### src/rtl/serial_sub_ctrl.sv
// serial_sub_ctrl: bit-serial a - b, LSB first, one full-subtractor cell per clock.
// Operands enter on a valid/ready handshake; the result leaves on a valid/ready handshake.
module serial_sub_ctrl #(
    parameter int unsigned WIDTH = 16
) (
    input  logic             clk,
    input  logic             rst,
    input  logic             in_valid,
    output logic             in_ready,
    input  logic [WIDTH-1:0] a,
    input  logic [WIDTH-1:0] b,
    output logic             out_valid,
    input  logic             out_ready,
    output logic [WIDTH-1:0] diff,
    output logic             borrow_out,
    output logic             busy
);

    localparam int unsigned CNT_W = (WIDTH > 1) ? $clog2(WIDTH) : 1;

    localparam logic [1:0] S_IDLE = 2'd0;
    localparam logic [1:0] S_RUN  = 2'd1;
    localparam logic [1:0] S_DONE = 2'd2;

    logic [1:0]       r_state;
    logic [1:0]       w_state_nxt;
    logic [WIDTH-1:0] r_a_sh;
    logic [WIDTH-1:0] r_b_sh;
    logic [WIDTH-1:0] r_diff;
    logic             r_borrow;
    logic             r_borrow_out;
    logic [CNT_W-1:0] r_cnt;

    logic             w_d;
    logic             w_bo;
    logic             w_last;

    // Single 1-bit full-subtractor cell fed from the operand shift registers
    assign w_d    = r_a_sh[0] ^ r_b_sh[0] ^ r_borrow;
    assign w_bo   = (~r_a_sh[0] & r_borrow) | (~r_a_sh[0] & r_b_sh[0]) | (r_b_sh[0] & r_borrow);
    assign w_last = (r_cnt == CNT_W'(WIDTH - 1));

    // Next-state logic
    always_comb begin
        w_state_nxt = r_state;
        case (r_state)
            S_IDLE:  if (in_valid)  w_state_nxt = S_RUN;
            S_RUN:   if (w_last)    w_state_nxt = S_DONE;
            S_DONE:  if (out_ready) w_state_nxt = S_IDLE;
            default: w_state_nxt = S_IDLE;
        endcase
    end

    // State register
    always_ff @(posedge clk) begin
        if (rst) begin
            r_state <= S_IDLE;
        end else begin
            r_state <= w_state_nxt;
        end
    end

    // Operand load, serial shift and result capture
    always_ff @(posedge clk) begin
        if (rst) begin
            r_a_sh       <= '0;
            r_b_sh       <= '0;
            r_diff       <= '0;
            r_borrow     <= 1'b0;
            r_borrow_out <= 1'b0;
            r_cnt        <= '0;
        end else begin
            case (r_state)
                S_IDLE: begin
                    if (in_valid) begin
                        r_a_sh   <= a;
                        r_b_sh   <= b;
                        r_diff   <= '0;
                        r_borrow <= 1'b0;
                        r_cnt    <= '0;
                    end
                end
                S_RUN: begin
                    r_diff   <= {w_d, r_diff[WIDTH-1:1]};
                    r_a_sh   <= {1'b0, r_a_sh[WIDTH-1:1]};
                    r_b_sh   <= {1'b0, r_b_sh[WIDTH-1:1]};
                    r_borrow <= w_bo;
                    // Counter saturates at WIDTH-1 so it never wraps
                    if (w_last) begin
                        r_borrow_out <= w_bo;
                    end else begin
                        r_cnt <= r_cnt + CNT_W'(1);
                    end
                end
                default: begin
                end
            endcase
        end
    end

    assign in_ready   = (r_state == S_IDLE) & ~rst;
    assign out_valid  = (r_state == S_DONE);
    assign busy       = (r_state == S_RUN) | (r_state == S_DONE);
    assign diff       = r_diff;
    assign borrow_out = r_borrow_out;

endmodule
### config.mk
export PLATFORM = asap7
export DESIGN_NAME = serial_sub_ctrl
export DESIGN_NICKNAME = d
export VERILOG_FILES = /design/src/rtl/serial_sub_ctrl.sv
export SDC_FILE = /design/constraint.sdc
export NUM_CORES = 1
export LEC_CHECK = 0
export BUFFER_PORTS_ARGS = -buffer_cell BUFx3_ASAP7_75t_R
export CORE_UTILIZATION = 35
export CORNER = BC
export CTS_CLUSTER_DIAMETER = 8
export DETAILED_ROUTE_END_ITERATION = 7
export GPL_TIMING_DRIVEN = 0
export REMOVE_ABC_BUFFERS = 1
export SYNTH_ARGS = -nofsm -noshare
export SYNTH_HDL_FRONTEND = slang
export SYNTH_SLANG_ARGS = --single-unit
### constraint.sdc
# times in ps, capacitances in fF
create_clock -name clk -period 190 [get_ports clk]
set_input_delay 47.5 -clock clk [delete_from_list [all_inputs] [get_ports clk]]
set_output_delay 47.5 -clock clk [all_outputs]
set_load 2 [all_outputs]
Word level (Yosys, flattened, before mapping)
Index checks and enable logic that the tools add are counted.
{"block": "classes", "n_addsub": 1, "n_eq_ne": 7, "muxes": 15, "n_bitwise": 11, "n_reduce_logical": 6}
{"operator": "one-hot mux 16 bit (2 select lines)", "n": 3}
{"operator": "two-way mux 16 bit", "n": 3}
{"operator": "two-way mux 4 bit", "n": 2}
{"operator": "one-hot mux 4 bit (2 select lines)", "n": 1}
{"operator": "two-way mux 2 bit", "n": 3}
{"operator": "!= test 2 bit (second input constant)", "n": 3}
{"operator": "one-hot mux 2 bit (3 select lines)", "n": 1}
{"operator": "AND reduction 3 bit", "n": 2}
{"operator": "adder 4 x 1 -> 4 bit (second input constant)", "n": 1}
{"operator": "AND 1 bit", "n": 4}
{"operator": "equality test 4 bit (second input constant)", "n": 1}
{"operator": "AND reduction 2 bit", "n": 2}
{"operator": "OR 1 bit", "n": 3}
{"operator": "equality test 2 x 1 -> 1 bit (second input constant)", "n": 1}
{"operator": "equality test 2 bit (second input constant)", "n": 1}
{"operator": "logical NOT 2 bit", "n": 1}
{"operator": "!= test 2 x 1 -> 1 bit (second input constant)", "n": 1}
{"operator": "NOT 1 bit", "n": 2}
{"operator": "one-hot mux 1 bit (2 select lines)", "n": 1}
{"operator": "nonzero test 2 bit", "n": 1}
{"operator": "XOR 1 bit", "n": 2}
{"operator": "two-way mux 1 bit", "n": 1}
{"block": "totals", "regBits": 56, "input_bits": 36, "output_inout_bits": 20, "wordCells": 47}

Depth between registers and ports, before layout
{"block": "logic_depth", "ltp_word": 5, "ltp_mapped": 5, "mapped_depth_nobuf": 5}

Worst setup path after synthesis
OpenSTA, ideal clock, no wires.
{"block": "synth_timing", "path_kind": "input port to output port", "startpoint": "in rst", "endpoint": "out in_ready", "t_arrival_ps": 132.9, "required_time_ps": 142.5, "path_slack_ps": 9.6, "cell_stages": 4, "n_path_buf": 2, "cell_sequence": "BUFx2 > INVx1 > BUFx2 > AND3x1"}
{"block": "synth_via", "elab_chain_cells": 2}
{"item": "start, declared", "line_no": "7", "source": "input logic rst,"}
{"item": "NOT 1 bit", "line_no": "101", "source": "assign in_ready = (r_state == S_IDLE) & ~rst;"}
{"item": "AND 1 bit", "line_no": "101"}
{"item": "end, declared", "line_no": "9", "source": "output logic in_ready,"}
Every way passes these cells.

Worst setup path in the final report
{"block": "layout_timing", "startpoint": "reg r_state[0]", "endpoint": "out busy"}
{"block": "layout_via", "elab_chain_cells": 2, "elab_cells_between_ends": 3, "cone_classes": "eq/ne: 2; bitwise: 1"}
{"item": "start, declared", "line_no": "25", "source": "logic [1:0] r_state;"}
{"item": "start signal, assigned", "line_no": "59", "source": "r_state <= w_state_nxt;"}
{"item": "equality test 2 x 1 -> 1 bit or equality test 2 bit (tied branches)", "line_no": "103", "source": "assign busy = (r_state == S_RUN) | (r_state == S_DONE);"}
{"item": "OR 1 bit (*)", "line_no": "103"}
{"item": "end, declared", "line_no": "16", "source": "output logic busy"}
Mark *: on every way between the ends. The rest lies on a longest branch, timed or not.

==> impl_metrics.tcl <==
set metrics [dict create \
    ys_seq_elements 56 \
    drt_iter0_drc 57 \
    clkTransAtPathRegs_ps 23 \
    drv_cap 0 \
    worst_slew_margin_rel 0.696 \
    routed_wl_um 819 \
    finalSetupTns_ps -51.3 \
    vias 2951 \
    n_fill_cell 603 \
    max_freq_ghz 4.78 \
    multi_input_area_um2 18.8 \
    synth.avg_cell_area_um2 0.121 \
    slowest_stage "DFFHQNx2" \
    viasPerCell 6.40 \
    gr-total-overflow 0 \
    netlist_instances 330 \
    root_buffer "BUFx4" \
    start_util 0.356 \
    startpoint_type "flip-flop" \
    yosys_warnings 1 \
    path_max_fanout 3 \
    drive_above_1_share 0.371 \
    hp-start "rst" \
    seq_area_um2 16.4 \
    synth_area_um2 39.9 \
    ant_nets 0 \
    placed_area_um2 45.3 \
    port_buffers 55 \
    die_w_um 12.7 \
    grt_pass1_wl_um 1330 \
    min_period_ps 209 \
    grt_pass1_vias 2851 \
    peakVddDrop_uv 6380 \
    synth-seq-area-share 0.409 \
    worst_pin_slew_ps 97.4 \
    ctsHoldBuffers 0 \
    crit_path_cell_trace "BUFx6f > AND2x4 > OR2x2 > BUFx3" \
    worstSetupPathType "reg2out" \
    max_stage_delay_ps 56 \
    synthToLayoutAreaGrowth_pct 20.4 \
    violations "negative setup slack" \
    endpoint_kind "output pin" \
    synth.area.top_cells "DFFHQNx1 (41%), OA211x2 (9.4%), AND3x1 (7.7%)" \
    die_area_um2 161 \
    required_ps 143 \
    arrival_ps 162 \
    grtUsageTotal 0.0633 \
    hpwl_um 446 \
    crit_start "r_state[0]" \
    finalInstanceArea_um2 48.0 \
    synth_top_cell_area_share 0.409 \
    clock-sinks 56 \
    gp_congestion 0.479 \
    hold_violations 0 \
    wl_per_cell_um 1.78 \
    fin_crit_sh 1.10 \
    reg2reg_from "r_state[1]" \
    final_nets 419 \
    cts_tree "done" \
    p_leak_nw 31.3 \
    grt_max_degree 55 \
    hold_path_class "in2reg" \
    synth_area_leader_cell "DFFHQNx1" \
    dpl_worst_slack_ps -172 \
    status "complete, but fails checks" \
    skew_ps 3.30 \
    num_rows 39 \
    die_h_um 12.7 \
    finalPower_uw 925 \
    diodes 0 \
    coreArea_um2 112 \
    finalMaxSlewViolations 0 \
    drcViolationCount 0 \
    ys_types 24 \
    ios 56 \
    cts_htree_levels 2 \
    cts_buffer_depth 2 \
    power.density_nw_per_um2 19300 \
    setup_violations 3 \
    dr.pass1.iters 3 \
    final.setup.worst_slack_ps -19.1 \
    clkLatencyLatePin_ps 45 \
    cts_made_buffers 5 \
    rsz0062_at_grt "yes" \
]
==> where the power goes <==
part,total [mW],internal (mW),switching (mW)
Combinational,0.193,0.105,0.0877
Sequential,0.495,0.475,0.0200
Clock,0.237,0.0921,0.145
==> metal layers <==
metal	global-route usage	routed length, um
M7	0	0
M6	0	0
M5	0.0190	26
M4	0.0221	60
M3	0.127	400
M2	0.141	332
==> area by class of cell <==
type                       instances  area share
multi-input combinational        190       0.391
clock buffer                       7      0.0155
sequential                        56       0.341
timing repair inverter             2     0.00304
clock inverter                     1     0.00152
timing repair buffer              71       0.148
tap                               78      0.0474
inverter                          56      0.0531
==> placed cells by master, fill, tap and decap left out, types with 2 or more instances in the layout <==
master / count
DFFHQNx1: 54
AOI21x1: 2
OR4x1: 2
AO21x1: 31
AO32x1: 17
INVx1: 54
OA21x2: 2
INVx3: 2
AND2x2: 20
BUFx6f: 5
BUFx3: 63
OA211x2: 32
BUFx4f: 2
BUFx12f: 2
AO22x1: 2
NOR3x1: 2
AND3x1: 35
BUFx4: 5
NAND2x1: 32
OR3x1: 6
==> cells in the mapped netlist (all sizes together) <==
library cell and number:
OR3 6, OAI21 1, OR2 1, NAND2 32, NOR3 2, INV 56
AND4 1, OA21 2, AOI21 2, BUF 29, AO21 31, AND2 21
OA211 32, AOI211 1, AO22 2, AO32 17, FA 1, OR4 2
AND3 35, DFFHQN 56
==> worst max-delay path, delay by kind of cell, from the launching register on <==
| kind | cells | cell delay, ps |
|---|---|---|
| DFF | 1 | 56 |
| and+or+nand+nor | 2 | 28 |
| buffers and inverters | 2 | 32 |
==> registers in the layout, summed over array words and instances, names as in the netlist <==
name        cells
borrow_out      1
diff           16
r_a_sh         16
r_b_sh         16
r_borrow        1
r_cnt           4
r_state         2
==> cell families after synthesis <==
logic type,count (synthesis),synth area share
buf+inv,85,0.125
simple gates,100,0.224
flops,56,0.409
fa+ha+maj,1,0.00512
compound gates,88,0.236
==> through the flow <==
step / utilization / cells / hold slack, ps
2_1_floorplan: - / 301 / 40.1
3_3_place_gp: 0.397 / 434 / 42.4
3_5_place_dp: 0.404 / 437 / 42.0
4_1_cts: 0.428 / 461 / 7.44
5_1_grt: 0.429 / 461 / 8.27
6_report: 0.429 / 461 / 9.51
==> final timing paths <==
| path | to | slack (ps) | cells past startpoint |
|---|---|---|---|
| setup reg to reg | r_b_sh[12] | 5 | 4 |
| setup / recovery | busy | -19 | 4 |
| hold reg to reg | r_cnt[3] | 43 | 1 |
| hold / removal | r_state[1] | 10 | 2 |
==> repair_timing <==
| action | CTS | global route |
|---|---|---|
| pin swaps | 2 | 0 |
| endpoints found under the setup margin | 59 | 13 |
| resized for setup | 13 | 1 |
| gates cloned | 3 | 0 |
| setup buffers | 13 | 0 |
No activity file was read; power rests on OpenSTA's default activity.
